===== config.mk =====
export PLATFORM = ihp-sg13g2
export DESIGN_NAME = spi_mem_arbiter
export DESIGN_NICKNAME = d
export VERILOG_FILES = /design/src/rtl/spi_mem_arbiter.sv
export SDC_FILE = /design/constraint.sdc
export NUM_CORES = 1
export LEC_CHECK = 0
export CAP_MARGIN = 10
export CORE_MARGIN = 18
export CORE_UTILIZATION = 25
export DETAILED_ROUTE_END_ITERATION = 16
export DONT_BUFFER_PORTS = 1
export MAX_ROUTING_LAYER = Metal4
export SLEW_MARGIN = 15
export SYNTH_ARGS = -nofsm -noshare
export SYNTH_HDL_FRONTEND = slang
export SYNTH_SLANG_ARGS = --single-unit

===== constraint.sdc =====
create_clock -name clk -period 2.01 [get_ports clk]
set_input_delay 0.201 -clock clk [delete_from_list [all_inputs] [get_ports clk]]
set_output_delay 0.201 -clock clk [all_outputs]
set_load 0.005 [all_outputs]

===== src/rtl/spi_mem_arbiter.sv =====
// -----------------------------------------------------------------------------
// spi_mem_arbiter
//
// Shares one single-port SRAM between the SPI slave memory port and the CNN
// engine. It also decodes a 16-word CSR window at the top of SPI address space
// that holds the CNN start, status and cycle-count registers.
//
// Ports
//   clk, rst_n    system clock, asynchronous active-low reset
//   spi_*         SPI slave memory port. spi_mem_en is a 1-cycle strobe that is
//                 qualified by spi_wr_en / spi_rd_en. spi_rd_data is
//                 combinational and valid in the strobe cycle.
//   cnn_*         CNN memory port (req/gnt), plus the cnn_start / cnn_done
//                 pulses to and from the CNN core.
//   mem_*         SRAM port. Writes happen on posedge clk; reads are
//                 asynchronous.
//   dbg_state     current control FSM state (0 IDLE, 1 RUN, 2 DONE)
//
// Handshake: the CNN holds cnn_req, with cnn_we/cnn_addr/cnn_wdata stable,
// until it sees cnn_gnt high. The SRAM access happens in the cycle where
// cnn_req and cnn_gnt are both high. For a read, cnn_rvalid pulses on the
// next cycle, and cnn_rdata keeps that value until the next granted read.
// SPI SRAM accesses win outright for their cycle. CSR accesses leave the
// SRAM free for the CNN.
// -----------------------------------------------------------------------------
module spi_mem_arbiter #(
   parameter int              DW       = 16,
   parameter int              AW       = 15,
   parameter logic [AW-1:0]   CSR_BASE = 15'h7FF0
) (
   input  logic          clk,
   input  logic          rst_n,
   input  logic          spi_mem_en,
   input  logic          spi_wr_en,
   input  logic          spi_rd_en,
   input  logic [DW-1:0] spi_addr,
   input  logic [DW-1:0] spi_wr_data,
   output logic [DW-1:0] spi_rd_data,
   input  logic          cnn_req,
   input  logic          cnn_we,
   input  logic [AW-1:0] cnn_addr,
   input  logic [DW-1:0] cnn_wdata,
   output logic          cnn_gnt,
   output logic          cnn_rvalid,
   output logic [DW-1:0] cnn_rdata,
   output logic          cnn_start,
   input  logic          cnn_done,
   output logic          mem_ce,
   output logic          mem_we,
   output logic [AW-1:0] mem_addr,
   output logic [DW-1:0] mem_wdata,
   input  logic [DW-1:0] mem_rdata,
   output logic [1:0]    dbg_state
);

   typedef enum logic [1:0] {
      ST_IDLE = 2'd0,
      ST_RUN  = 2'd1,
      ST_DONE = 2'd2
   } state_t;

   state_t        state, state_nxt;
   logic          start_go;      // accept a start request this cycle
   logic          done_set;      // RUN finishes this cycle
   logic          busy;
   logic          cnt_en;
   logic          done_sticky;
   logic [DW-1:0] cycle_cnt;

   // ---------------------------------------------------------------------------
   // Address decode
   // ---------------------------------------------------------------------------
   logic          spi_hit, csr_hit;
   logic [AW-1:0] csr_diff;
   logic [3:0]    csr_off;
   logic          start_wr;
   logic [DW-1:0] csr_rdata;

   // The W/R flag in spi_addr[DW-1] and the high bits of the window offset are
   // never used for decoding.
   logic          unused_bits;
   assign unused_bits = ^{spi_addr[DW-1:AW], csr_diff[AW-1:4]};

   assign spi_hit  = spi_mem_en & (spi_wr_en | spi_rd_en);
   assign csr_hit  = spi_hit & (spi_addr[AW-1:0] >= CSR_BASE);
   assign csr_diff = spi_addr[AW-1:0] - CSR_BASE;
   assign csr_off  = csr_diff[3:0];
   assign start_wr = csr_hit & spi_wr_en & (csr_off == 4'd0) & spi_wr_data[0];

   always_comb begin
      csr_rdata = '0;
      case (csr_off)
         4'd1:    csr_rdata = {{(DW-2){1'b0}}, done_sticky, busy};
         4'd2:    csr_rdata = cycle_cnt;
         default: csr_rdata = '0;   // CTRL reads as 0, as do the spare words
      endcase
   end

   // ---------------------------------------------------------------------------
   // SRAM arbitration. SPI SRAM hits win; otherwise a pending CNN request is
   // granted.
   // ---------------------------------------------------------------------------
   always_comb begin
      mem_ce    = 1'b0;
      mem_we    = 1'b0;
      mem_addr  = '0;
      mem_wdata = '0;
      cnn_gnt   = 1'b0;
      if (spi_hit && !csr_hit) begin
         mem_ce    = 1'b1;
         mem_we    = spi_wr_en;
         mem_addr  = spi_addr[AW-1:0];
         mem_wdata = spi_wr_data;
      end else if (cnn_req) begin
         mem_ce    = 1'b1;
         mem_we    = cnn_we;
         mem_addr  = cnn_addr;
         mem_wdata = cnn_wdata;
         cnn_gnt   = 1'b1;
      end
   end

   always_comb begin
      spi_rd_data = '0;
      if (spi_hit) spi_rd_data = csr_hit ? csr_rdata : mem_rdata;
   end

   always_ff @(posedge clk or negedge rst_n) begin
      if (!rst_n) begin
         cnn_rvalid <= 1'b0;
         cnn_rdata  <= '0;
      end else begin
         cnn_rvalid <= cnn_gnt & ~cnn_we;
         if (cnn_gnt && !cnn_we) cnn_rdata <= mem_rdata;
      end
   end

   // ---------------------------------------------------------------------------
   // Control FSM: state register
   // ---------------------------------------------------------------------------
   always_ff @(posedge clk or negedge rst_n) begin
      if (!rst_n) state <= ST_IDLE;
      else        state <= state_nxt;
   end

   // Control FSM: next state. In RUN, start writes are ignored, so when a start
   // and cnn_done arrive together, done takes effect and the start is dropped.
   always_comb begin
      state_nxt = state;
      start_go  = 1'b0;
      done_set  = 1'b0;
      case (state)
         ST_IDLE, ST_DONE: begin
            if (start_wr) begin
               state_nxt = ST_RUN;
               start_go  = 1'b1;
            end
         end
         ST_RUN: begin
            if (cnn_done) begin
               state_nxt = ST_DONE;
               done_set  = 1'b1;
            end
         end
         default: state_nxt = ST_IDLE;
      endcase
   end

   // Control FSM: outputs. The counter does not increment in the cycle where
   // cnn_done arrives, which keeps the final count frozen at that point.
   always_comb begin
      busy      = (state == ST_RUN);
      cnt_en    = (state == ST_RUN) & ~cnn_done;
      dbg_state = state;
   end

   // Start pulse, sticky done flag and saturating cycle counter
   always_ff @(posedge clk or negedge rst_n) begin
      if (!rst_n) begin
         cnn_start   <= 1'b0;
         done_sticky <= 1'b0;
         cycle_cnt   <= '0;
      end else begin
         cnn_start <= start_go;
         if (start_go)      done_sticky <= 1'b0;
         else if (done_set) done_sticky <= 1'b1;
         if (start_go)
            cycle_cnt <= '0;
         else if (cnt_en && (cycle_cnt != {DW{1'b1}}))
            cycle_cnt <= cycle_cnt + 1'b1;
      end
   end

endmodule

# Word level (Yosys, flattened, before mapping)
# Index checks and enable logic that the tools add are counted.
# word_totals
in_bits	87
latch_bits	0
memories	0
out_inout_bits	70
ramBits	0
elab_cells	60
mem_bits_ro	0
reg_bits	37
# op_classes
div_mod_pow	0
bitwise	10
mux	23
reduce_logical	11
n_shift	0
magnitude_cmp	1
n_eq_ne	7
n_addsub	2
n_mul	0
# ops
op	n
16-bit two-way mux	6
16-bit case mux with 2 select lines	1
15-bit two-way mux	2
16-bit by 1-bit adder with 16-bit output, second input constant	1
16-bit inequality test, second input constant	1
15-bit >= comparator, second input constant	1
1-bit two-way mux	11
1-bit AND	7
4-bit by 1-bit equality test with 1-bit output, second input constant	1
4-bit by 2-bit equality test with 1-bit output, second input constant	1
4-bit logical NOT	1
2-bit two-way mux	2
2-bit inequality test, second input constant	2
2-bit case mux with 2 select lines	1
2-bit nonzero test	2
4-bit by 1-bit subtractor with 4-bit output, second input constant	1
1-bit logical AND	3
2-bit by 1-bit equality test with 1-bit output, second input constant	1
2-bit equality test, second input constant	1
1-bit logical NOT	2
2-bit logical NOT	1
1-bit NOT	2
2-bit AND reduction	1
2-bit OR reduction	1
1-bit OR	1

# Logic depth before layout (Yosys ltp)
# Gate-level depths: netlist of run 1.
# logic_depth
ltp_word	9
mapped_depth	8
mapped_depth_nobuf	5

# Worst setup path after synthesis of run 1
# No wires, ideal clock.
# synth_timing
path_kind	input-to-output
startpoint	in spi_addr[7]
endpoint	out spi_rd_data[11]
path_slack_ps	711
arrival_time_ps	1098
required_ps	1809
stages	7
n_path_buf	2
path_cell_list	nand4_1 or4_1 buf_4 nor4_2 buf_8 a22oi_1 inv_1
# synth_between
elab_chain_cells	4
# synth_lines
element	line_no	text
start, declared	36	input logic [DW-1:0] spi_addr,
15-bit >= comparator	85	assign csr_hit = spi_hit & (spi_addr[AW-1:0] >= CSR_BASE);
1-bit AND	85	
16-bit two-way mux (2 in series)	125	if (spi_hit) spi_rd_data = csr_hit ? csr_rdata : mem_rdata;
end, declared	38	output logic [DW-1:0] spi_rd_data,
# No other way between the ends.

# Final worst setup path of run 1
# layout_timing
startpoint	in spi_wr_en
endpoint	out mem_addr[9]
# layout_between
elab_chain_cells	6
# layout_lines
element	line_no	text
start, declared	34	input logic spi_wr_en,
1-bit OR *	84	assign spi_hit = spi_mem_en & (spi_wr_en | spi_rd_en);
1-bit AND *	84	
1-bit AND	85	
1-bit logical NOT	109	if (spi_hit && !csr_hit) begin
1-bit logical AND *	109	
15-bit two-way mux *	109	
end, declared	50	output logic [AW-1:0] mem_addr,
# Mark *: on every way between the ends. The rest lies on a longest branch, timed or not.

==> summary.txt, run 1 <==
STA
  • Setup TNS: 0 ns
  • RSZ-0062 raised after global routing: false
  • Max-fanout violation count: 0
  • F_max: 0.567 GHz
  • Setup violators final: 0
  • Worst-margin pin slew: 0.493 ns
  • Fin. max-slew vios: 0
  • Final hold viol count: 0
  • Fin crit period: roughly 1.8 ns
  • Slew headroom: roughly 80%
  • Clock Skew: 0.00698 ns
  • Final period util: 87.7%

Power
  • Part of the power in the clock network: between 20% and 30%
  • P_sw: 272 uW
  • P_leak: between 700 and 800 nW
  • IR drop worst, VDD: 0.00415 V
  • Flop pwr share: between 60 and 70%
  • Cell Int Power: about 1.3 mW
  • Total power: 1.56 mW
  • Gate power share: 8.4%
  • Switch share: between 15 and 20%
  • Pwr/cell area: between 300 and 400 mW/mm2

Global route
  • Initial antenna violation count: 0
  • Largest net degree at the start of global routing: 38
  • First-pass GRT wire length: 16000 um
  • Metal4 Track Usage GR: 0%
  • GR Util All Layers: ~7.2%
  • GR peak layer: Metal2
  • Vias in the first global route: 2016
  • Grt Metal2 use: 14.2%
  • Grt ovf: 0
  • GRT Metal3 Usage: 7.44%

Worst setup path
  • Critical R2R Launch: dbg_state[0]
  • Nature of the critical path endpoint: output pin
  • CP max stage cell: nor2b_1
  • Crit path max fanout: 8
  • Critical path startpoint category: input pin
  • Critical path, cell by cell: o21ai_1 -> or4_1 -> nor2b_1 -> buf_1 -> buf_1 -> buf_1 -> nand2_1 -> o21ai_1
  • Critical path type: input pin to output pin
  • FF-to-FF path depth: 5
  • CP max stage delay: slightly below 0.3 ns
  • Worst path required time: 1.81 ns
  • Worst EP arrival: roughly 1.6 ns
  • Most used cell, CP: buf_1
  • CP startpoint: spi_wr_en

CTS
  • Root Buffer: buf_4
  • Total CTS buffers: 9
  • Post-cts gate resize count: 0
  • CTS tree: built
  • Sink Count: 37
  • CTS Hold Bufs: 0
  • H-tree levels: 3
  • Worst-path clk slew: 0.05 ns
  • Max Root-Sink Buffers: 2
  • Post-CTS setup buffer count: 0
  • Worst skew pair latency: 0.23 ns

Placement
  • Number of port buffers: 0
  • Dpl hpwl: 9320 um
  • Routability congestion estimate: 0.731

Detailed routing
  • Vias per std cell: 7.06
  • Vias: 2189
  • DR pass1 iterations: 4
  • Remaining antenna violation count: 0
  • DRT iter0 DRCs: 109
  • Drt total wl: approximately 11000 um
  • Routed length per instance: approximately 36 um
  • DRC errors left: 0

Yosys
  • Synthesized instance count: 299
  • Synth warn: 1
  • Synthesized area per cell: 14.4 um2
  • Leading cell types by count after synthesis: 66 x nand2_1, 40 x o21ai_1, 37 x dfrbpq_1, 23 x inv_1, 18 x mux2_1
  • Synth area leader: dfrbpq_1
  • Top-count cell post-synth: nand2_1
  • Synth Flop Type: dfrbpq_1
  • Post-synth top area share: 42.2%
  • Post-synth net total: 386
  • FF+latch count, synth: 37
  • Area of the mapped netlist: roughly 0.0043 mm2
  • Ranking of synthesized cells by area: dfrbpq_1 42%, nand2_1 11%, o21ai_1 8.4%, mux2_1 7.6%, a22oi_1 4.0%
  • Yosys cell types: 28
  • Post-synthesis sequential area ratio: 42.2%

Floorplanning
  • Core area: 0.0168 mm2
  • Die W: 167 um
  • Num rows: 34
  • Tap cells: 0
  • Initial core utilization: roughly a quarter
  • I/O pins: 157
  • Die area: 0.0279 mm2
  • Die height: 167 um

Layout
  • P&R area growth vs syn: 1.77%
  • Layout cell share with drive strength beyond 1: 4.19%
  • # nets final: 396
  • Register area: 0.00181 mm2
  • Multi-input combinational cell area: 0.00216 mm2
  • Fill count: 1156
  • Diodes inserted: 0

Min path
  • Hold/Removal Path Class: input pin to async pin

Run
  • Max_cap viols: 0

Status
  • Status: finished, final reports clean
critical path: cells and delay by family:
| family | cells | cell delay, ns |
|---|---|---|
| buffers and inverters | 3 | 0.57 |
| AOI/OAI and AO/OA | 2 | 0.20 |
| and+or+nand+nor | 3 | 0.59 |
cells by family after synthesis:
kind of cell / synth area share (%)
AND/OR/NAND/NOR: 26.5
AO/OA/AOI/OAI: 14.4
buffers and inverters: 7.68
flip-flops: 42.2
multiplexers: 7.60
XOR/XNOR: 1.69
cells in the final DEF, fill, tap and decap left out:
| cell type | n |
|---|---|
| a21oi_1 | 9 |
| a22oi_1 | 16 |
| and2_1 | 5 |
| and3_1 | 1 |
| and4_1 | 1 |
| buf_1 | 16 |
| buf_2 | 2 |
| buf_4 | 9 |
| dfrbpq_1 | 37 |
| inv_1 | 26 |
| mux2_1 | 18 |
| nand2_1 | 66 |
| nand2b_1 | 5 |
| nand3_1 | 5 |
| nand3b_1 | 3 |
| nand4_1 | 7 |
| nor2_1 | 11 |
| nor2b_1 | 5 |
| nor3_1 | 9 |
| nor4_1 | 4 |
| nor4_2 | 2 |
| o21ai_1 | 40 |
| or2_1 | 5 |
| or3_1 | 1 |
| or4_1 | 2 |
| xnor2_1 | 3 |
| xor2_1 | 2 |
area by class of cell:
cell class                 instances  area share, %
clock buffer                       9           2.99
sequential                        37           41.4
timing repair buffer              18           3.07
multi-input combinational        220           49.3
inverter                          23           2.86
clock inverter                     3          0.373
power groups by stage:
stage | sequential [mW] | combinational (mW) | clock [mW]
after CTS | 1.09 | 0.132 | 0.347
after global routing | 1.09 | 0.146 | 0.382
final | 1.09 | 0.130 | 0.340
after detailed placement | 1.10 | 0.132 | 0
after floorplan | 1.08 | 0.112 | 0
after global placement | 1.10 | 0.129 | 0
state kept, by name, indices dropped and copies added (netlist names):
signal,cells
cnn_rdata,16
done_sticky,1
cnn_start,1
cnn_rvalid,1
dbg_state,2
cycle_cnt,16
routing by layer:
layer / vias up / routed length (um)
Metal5: - / 0
Metal4: 0 / 368
Metal3: 60 / 4490
Metal2: 1059 / 6220
Metal1: 1070 / -
path summary, 6_finish.rpt:
path                       slack [ns]       endpoint
min in group clk                 0.09   dbg_state[1]
setup / recovery                 0.25    mem_addr[9]
setup reg to reg                 0.56   cycle_cnt[9]
max in group asynchronous        1.91  cnn_rdata[14]
hold reg to reg                  0.32    done_sticky
hold / removal                   0.08  cycle_cnt[12]
through the flow:
stage	setup WS, ns	cell area, um2	util (%)	hold slack [ns]	std cells
floorplan	0.711	4300	-	0.282	299
global placement	0.231	4230	25.2	0.298	298
detailed placement	0.228	4230	25.2	0.301	298
CTS	0.220	4370	26.1	0.0790	310
global route	0.0515	4370	26.1	0.0545	310
finish	0.246	4370	26.1	0.0757	310
Note: power is estimated with default switching activity, not from simulation.
==> run 2, diff against run 1 <==
clock period = 2.1 ns   (was 2.01 ns; I/O delays follow)
==> run 2 against run 1 <==
Net effect: sequential share of layout area fell by 0.069 points; worst setup slack better by 0.17 ns; cell count up 0.32%; first-iteration DRC count rose by 8.3%; wire length grew 1.7%; clock skew decreased by 0.00069 ns; largest cell class unchanged.
==> summary.txt, run 2 (synthesized netlist as in run 1, its figures left out) <==
Layout
  • Fill count: 1174 (was 1156)
  • Layout cell share with drive strength beyond 1: 4.18% (was 4.19%)
  • P&R area growth vs syn: 1.94% (was 1.77%)
  • Post-layout util: 26.1% (about the same)
  • Finished Layout Cells: 311 (was 310)
  • Most frequent cells in the layout: 66 x nand2_1, 40 x o21ai_1, 37 x dfrbpq_1 (unchanged)
  • Most common cell after layout, fill and taps aside: nand2_1 (unchanged)
  • Diodes inserted: 0 (unchanged)
  • Register area: 0.00181 mm2 (unchanged)
  • # nets final: 397 (was 396)
  • Multi-input combinational cell area: 0.00216 mm2 (unchanged)

Detailed routing
  • DRC errors left: 0 (unchanged)
  • Metal2 WL: 6350 um (was 6220 um)
  • Vias: 2200 (was 2189)
  • Drt total wl: 11300 um (was 11100 um)
  • Routed length per instance: 36.2 um (was 35.7 um)
  • Remaining antenna violation count: 0 (unchanged)
  • WL Metal3: 4540 um (was 4490 um)
  • Routed Metal4 length: 371 um (was 368 um)
  • Vias per std cell: 7.07 (was 7.06)
  • DR pass1 iterations: 4 (unchanged)
  • DRT iter0 DRCs: 118 (was 109)

Power
  • P_leak: 786 nW (was 789 nW)
  • Cell Int Power: 1.23 mW (was 1.28 mW)
  • Switch share: 17.6% (was 17.5%)
  • Pwr/cell area: 340 mW/mm2 (was 356 mW/mm2)
  • Total power: 1.49 mW (was 1.56 mW)
  • P_sw: 262 uW (was 272 uW)
  • Gate power share: 8.5% (was 8.4%)
  • Part of the power in the clock network: 21.8% (was 21.9%)
  • IR drop worst, VDD: 0.00328 V (was 0.00415 V)
  • Flop pwr share: 69.7% (was 69.8%)

Floorplanning
  • Core area: 0.0168 mm2 (unchanged)
  • I/O pins: 157 (unchanged)
  • Die area: 0.0279 mm2 (unchanged)
  • Tap cells: 0 (unchanged)
  • Num rows: 34 (unchanged)
  • Initial core utilization: 25.6% (unchanged)
  • Die height: 167 um (unchanged)
  • Die W: 167 um (unchanged)

Worst setup path
  • Worst EP arrival: 1.48 ns (was 1.56 ns)
  • Crit path max fanout: 8 (unchanged)
  • CP max stage cell: buf_1 (was nor2b_1)
  • Worst path required time: 1.89 ns (was 1.81 ns)
  • Nature of the critical path endpoint: output pin (unchanged)
  • Critical path type: input pin to output pin (unchanged)
  • Most used cell, CP: buf_1 (unchanged)
  • Critical path, cell by cell: o21ai_1 -> or4_1 -> nor2b_1 -> buf_1 -> buf_1 -> a22oi_1 -> inv_1 (was o21ai_1 -> or4_1 -> nor2b_1 -> buf_1 -> buf_1 -> buf_1 -> nand2_1 -> o21ai_1)
  • CP max stage delay: 0.26 ns (was 0.29 ns)
  • Worst Path Buf+Inv: 3 (unchanged)
  • Critical path startpoint category: input pin (unchanged)
  • CP delay by family, top: buffers and inverters (was simple AND/OR/NAND/NOR gates)

STA
  • Worst-margin pin slew: 0.460 ns (was 0.493 ns)
  • Clock Skew: 0.00630 ns (was 0.00698 ns)
  • RSZ-0062 raised after global routing: false (unchanged)
  • F_max: 0.593 GHz
  • Fin crit period: 1.69 ns
  • Min Hold Slack: 0.0861 ns (was 0.0757 ns)
  • Fin. max-slew vios: 0 (unchanged)
  • Setup violators final: 0 (unchanged)
  • Max-fanout violation count: 0 (unchanged)
  • Final period util: about 80%
  • Setup TNS: 0 ns (unchanged)
  • Final hold viol count: 0 (unchanged)
  • Slew headroom: 81.7% (was 80.4%)

Min path
  • Hold/Removal Path Class: input pin to async pin (unchanged)

Global route
  • GR Util All Layers: 7.34% (was 7.22%)
  • First-pass GRT wire length: 16300 um (was 16000 um)
  • Vias in the first global route: 2053 (was 2016)
  • Largest net degree at the start of global routing: 38 (unchanged)
  • Initial antenna violation count: 0 (unchanged)
  • Grt ovf: 0 (unchanged)

Run
  • Max_cap viols: 0 (unchanged)

Placement
  • Routability congestion estimate: 0.734 (was 0.731)
  • Dpl hpwl: 9410 um (was 9320 um)
  • Number of port buffers: 0 (unchanged)
  • Placed cells: 299 (was 298)

CTS
  • H-tree levels: 3 (unchanged)
  • Root Buffer: buf_4 (unchanged)
  • Worst skew pair latency: 0.23 ns (about the same)
  • CTS Hold Bufs: 0 (unchanged)
  • Max Root-Sink Buffers: 2 (unchanged)
  • CTS tree: built (unchanged)
  • Sink Count: 37 (unchanged)
  • Worst-path clk slew: 0.04 ns (was 0.05 ns)
  • Total CTS buffers: 9 (unchanged)
  • Post-cts gate resize count: 0 (unchanged)
  • Post-CTS setup buffer count: 0 (unchanged)

Status
  • Status: finished, final reports clean (unchanged)
-- run 2: cell types whose count changed in the layout (fill, tap and decap cells not counted), sizes merged --
| cell | change |
|---|---|
| buf | +1 |
-- run 2: layer usage --
metal / part of all wire, % / GRT usage, % / up-vias
Metal1: - / - / 1070
Metal3: 40 / 7.25 / 70
Metal2: 56 / 14.8 / 1060
Metal5: 0 / - / -
Metal4: 3.3 / 0 / 0
-- run 2: cell type report --
cell class / instances / area share [%]
multi-input combinational: 220 / 49.2
sequential: 37 / 41.4
timing repair buffer: 19 / 3.23
clock buffer: 9 / 2.98
inverter: 23 / 2.86
clock inverter: 3 / 0.373
-- run 2: power by group through the flow --
stage                     combinational, mW  sequential (mW)  clock (mW)
final                                 0.127             1.04       0.325
after global routing                  0.141             1.04       0.364
after CTS                             0.128             1.04       0.336
after detailed placement              0.128             1.05           0
after global placement                0.124             1.05           0
after floorplan                       0.107             1.04           0
-- run 2: final timing paths --
| kind | depth (start not counted) | slack (ns) | startpoint | endpoint |
|---|---|---|---|---|
| worst max-delay path | 7 | 0.41 | spi_wr_en | spi_rd_data[4] |
| worst min-delay path | 0 | 0.09 | rst_n | cnn_rdata[5] |
| worst max register to register | 5 | 0.68 | dbg_state[0] | cycle_cnt[9] |
| worst min register to register | 1 | 0.33 | cnn_rdata[5] | cnn_rdata[5] |
| max in group asynchronous | 0 | 1.99 | rst_n | cycle_cnt[14] |
| min in group clk | 2 | 0.10 | cnn_done | dbg_state[1] |
-- run 2: metrics by stage --
stage | setup WS (ns) | area, um2
6_report | 0.413 | 4380
4_1_cts | 0.369 | 4380
3_3_place_gp | 0.395 | 4230
2_1_floorplan | 0.783 | 4300
5_1_grt | 0.220 | 4380
3_5_place_dp | 0.366 | 4230
==> run 3, diff against run 2 <==
ABC_AREA = 1   (was not set)
clock period = 1.51 ns   (was 2.1 ns; I/O delays follow)
==> run 3 against run 2 <==
Net effect: synthesized cell count is 15% higher; die area grew 2.1%; worst hold slack got worse by 0.066 ns; combinational power rose by 120%; register-to-register slack worse by 0.65 ns; flip-flop and latch count did not move; via count increased by 14%; cell area rose by 14%; worst setup slack lost 0.38 ns; global-route usage rose by 0.28 points.
==> summary.txt, run 3 <==
Status
  • Status: finished, final reports clean (unchanged)

Floorplanning
  • Die W: 169 um (was 167 um)
  • Num rows: 34 (unchanged)
  • Core area: 0.0170 mm2 (was 0.0168 mm2)
  • Die height: 169 um (was 167 um)
  • Die area: 0.0285 mm2 (was 0.0279 mm2)
  • I/O pins: 157 (unchanged)
  • Initial core utilization: 25.9% (was 25.6%)
  • Tap cells: 0 (unchanged)

STA
  • Fin. max-slew vios: 0 (unchanged)
  • Max-fanout violation count: 0 (unchanged)
  • Final hold viol count: 0 (unchanged)
  • Final period util: 97.8%
  • Worst-margin pin slew: 0.231 ns (was 0.460 ns)
  • Min Hold Slack: 0.0196 ns (was 0.0861 ns)
  • Clock Skew: 0.00917 ns (was 0.00630 ns)
  • Setup violators final: 0 (unchanged)
  • RSZ-0062 raised after global routing: true (was false)
  • Slew headroom: 90.8% (was 81.7%)
  • Setup ws final: 0.0336 ns (was 0.413 ns)
  • Setup TNS: 0 ns (unchanged)
  • Fin crit period: 1.48 ns
  • F_max: 0.677 GHz

Detailed routing
  • Drt total wl: 11900 um (was 11300 um)
  • Vias per std cell: 6.23 (was 7.07)
  • WL Metal3: 4560 um (was 4540 um)
  • DR pass1 iterations: 4 (unchanged)
  • DRC errors left: 0 (unchanged)
  • Routed length per instance: 29.6 um (was 36.2 um)
  • Vias: 2511 (was 2200)
  • Remaining antenna violation count: 0 (unchanged)
  • DRT iter0 DRCs: 128 (was 118)
  • Top layer in use: Metal4 (unchanged)
  • Routed Metal4 length: 386 um (was 371 um)
  • Metal2 WL: 6990 um (was 6350 um)

Layout
  • P&R area growth vs syn: 13.4% (was 1.94%)
  • Finished Layout Cells: 403 (was 311)
  • Post-layout util: 29.4% (was 26.1%)
  • Diodes inserted: 0 (unchanged)
  • Layout cell share with drive strength beyond 1: 11.2% (was 4.18%)
  • Most common cell after layout, fill and taps aside: nand2_1 (unchanged)
  • Most frequent cells in the layout: 81 x nand2_1, 60 x inv_1, 50 x o21ai_1 (was 66 x nand2_1, 40 x o21ai_1, 37 x dfrbpq_1)
  • # nets final: 485 (was 397)

Yosys
  • Synth area leader: dfrbpq_1 (unchanged)
  • Ranking of synthesized cells by area: dfrbpq_1 41%, nand2_1 13%, o21ai_1 10%, inv_1 7.0%, mux2_1 6.2% (was dfrbpq_1 42%, nand2_1 11%, o21ai_1 8.4%, mux2_1 7.6%, a22oi_1 4.0%)
  • Leading cell types by count after synthesis: 81 x nand2_1, 57 x inv_1, 50 x o21ai_1, 37 x dfrbpq_1, 21 x nor2_1 (was 66 x nand2_1, 40 x o21ai_1, 37 x dfrbpq_1, 23 x inv_1, 18 x mux2_1)
  • Synthesized instance count: 343 (was 299)
  • Synth Flop Type: dfrbpq_1 (unchanged)
  • Post-synth top area share: 41.1% (was 42.2%)
  • Synth warn: 1 (unchanged)
  • Area of the mapped netlist: 0.00441 mm2 (was 0.00430 mm2)
  • Post-synth net total: 430 (was 386)
  • Post-synthesis sequential area ratio: 41.1% (was 42.2%)
  • FF+latch count, synth: 37 (unchanged)
  • Synthesized area per cell: 12.9 um2 (was 14.4 um2)
  • Top-count cell post-synth: nand2_1 (unchanged)
  • Yosys cell types: 22 (was 28)

Worst setup path
  • Worst EP arrival: 1.59 ns (was 1.48 ns)
  • Critical path startpoint category: register (was input pin)
  • FF-to-FF path depth: 11 (was 5)
  • Nature of the critical path endpoint: register (was output pin)
  • Crit path max fanout: 4 (was 8)
  • Critical path type: register to register (was input pin to output pin)
  • Worst path required time: 1.63 ns (was 1.89 ns)
  • Critical R2R Launch: cycle_cnt[0] (was dbg_state[0])
  • Reg-to-reg slack, setup: 0.03 ns (was 0.68 ns)
  • R2r endpoint: cycle_cnt[1] (was cycle_cnt[9])

CTS
  • Sink Count: 37 (unchanged)
  • H-tree levels: 3 (unchanged)
  • Total CTS buffers: 9 (unchanged)
  • Root Buffer: buf_4 (unchanged)
  • CTS tree: built (unchanged)
  • Worst skew pair latency: 0.23 ns (about the same)
  • Max Root-Sink Buffers: 2 (unchanged)
  • Worst-path clk slew: 0.04 ns (about the same)

Placement
  • Placed cells: 376 (was 299)
  • Dpl hpwl: 10100 um (was 9410 um)
  • Setup WS pre-CTS: -0.0108 ns (was 0.366 ns)
  • Routability congestion estimate: 0.597 (was 0.734)
  • Number of port buffers: 0 (unchanged)

Power
  • IR drop worst, VDD: 0.00673 V (was 0.00328 V)
  • Pwr/cell area: 458 mW/mm2 (was 340 mW/mm2)
  • P_leak: 765 nW (was 786 nW)

Global route
  • Grt ovf: 0 (unchanged)
  • Initial antenna violation count: 0 (unchanged)
  • First-pass GRT wire length: 17600 um (was 16300 um)
  • GR Util All Layers: 7.62% (was 7.34%)
  • Vias in the first global route: 2341 (was 2053)
  • Largest net degree at the start of global routing: 38 (unchanged)

Min path
  • Hold/Removal Path Class: input pin to async pin (unchanged)

Run
  • Max_cap viols: 0 (unchanged)
==> run 3: cell count changes after synthesis, moves of 5 or more <==
cell / before / now
a22oi_1: 16 / 2
nand2_2: 0 / 12
nor2_1: 11 / 21
a21oi_1: 9 / 3
o21ai_1: 40 / 50
nand3_1: 5 / 19
inv_1: 23 / 57
nand2_1: 66 / 81
or2_1: 5 / 0
==> run 3: where the power goes <==
group / switching, mW / total [mW] / internal [mW]
logic: 0.152 / 0.280 / 0.128
registers: 0.0652 / 1.52 / 1.46
clock network: 0.236 / 0.490 / 0.254
total: 0.453 / 2.29 / 1.84
==> run 3: worst max-delay path, stage by stage (launching register included) <==
cell and delay, ns:
dfrbpq_2 0.19, nand2_2 0.07, nor3_2 0.09, nand4_1 0.16, nor3_2 0.13, nand4_1 0.17, nor3_2 0.12, nand3_1 0.14
buf_2 0.12, buf_2 0.09, nand3_1 0.04, nand2_1 0.05
==> run 3: how the worst max path moves through the flow <==
stage,from,cells after the start,slack [ns],endpoint
finish,cycle_cnt[0],11,0.03,cycle_cnt[1]
global route,cycle_cnt[2],11,-0.12,cycle_cnt[1]
CTS,cycle_cnt[0],11,0.00008,cycle_cnt[8]
detailed placement,spi_addr[10],9,-0.01,cycle_cnt[10]
global placement,spi_addr[10],9,-0.001,cycle_cnt[11]
floorplan,cycle_cnt[0],11,-0.04,cycle_cnt[9]
==> run 3: cell type report <==
cell class,count,area (um2)
fill,1182,12000
timing repair buffer,58,526
clock buffer,13,160
multi-input combinational,235,2180
sequential,37,1820
inverter,57,310
clock inverter,3,16.3
==> run 3: repair_timing <==
| item | CTS | global route |
|---|---|---|
| pin swaps | 0 | 1 |
| resized for setup | 1 | 4 |
| endpoints found under the setup margin | 11 | 43 |
| hold buffers | 0 | 1 |
| endpoints found under the hold margin | 0 | 4 |
| setup buffers | 5 | 5 |
| cloned | 0 | 0 |
==> run 3: metal layers <==
layer	vias up	global-route usage, %
Metal5	-	-
Metal4	0	0
Metal3	92	7.25
Metal2	1177	15.7
Metal1	1242	-
==> run 3: logic make-up after synthesis <==
family	Yosys count	synth area share, %
and+or+nand+nor	162	30.6
buffers and inverters	71	9.75
AOI/OAI and AO/OA	55	11.4
DFF	37	41.1
muxes	15	6.17
xor gates and xnor gates	3	0.987
==> run 3: stage by stage <==
| step | total power [mW] | instance area [um2] |
|---|---|---|
| 6_report | 2.29 | 5010 |
| 5_1_grt | 2.40 | 5010 |
| 2_1_floorplan | 1.71 | 4420 |
| 4_1_cts | 2.31 | 4930 |
| 3_3_place_gp | 1.81 | 4710 |
| 3_5_place_dp | 1.81 | 4710 |
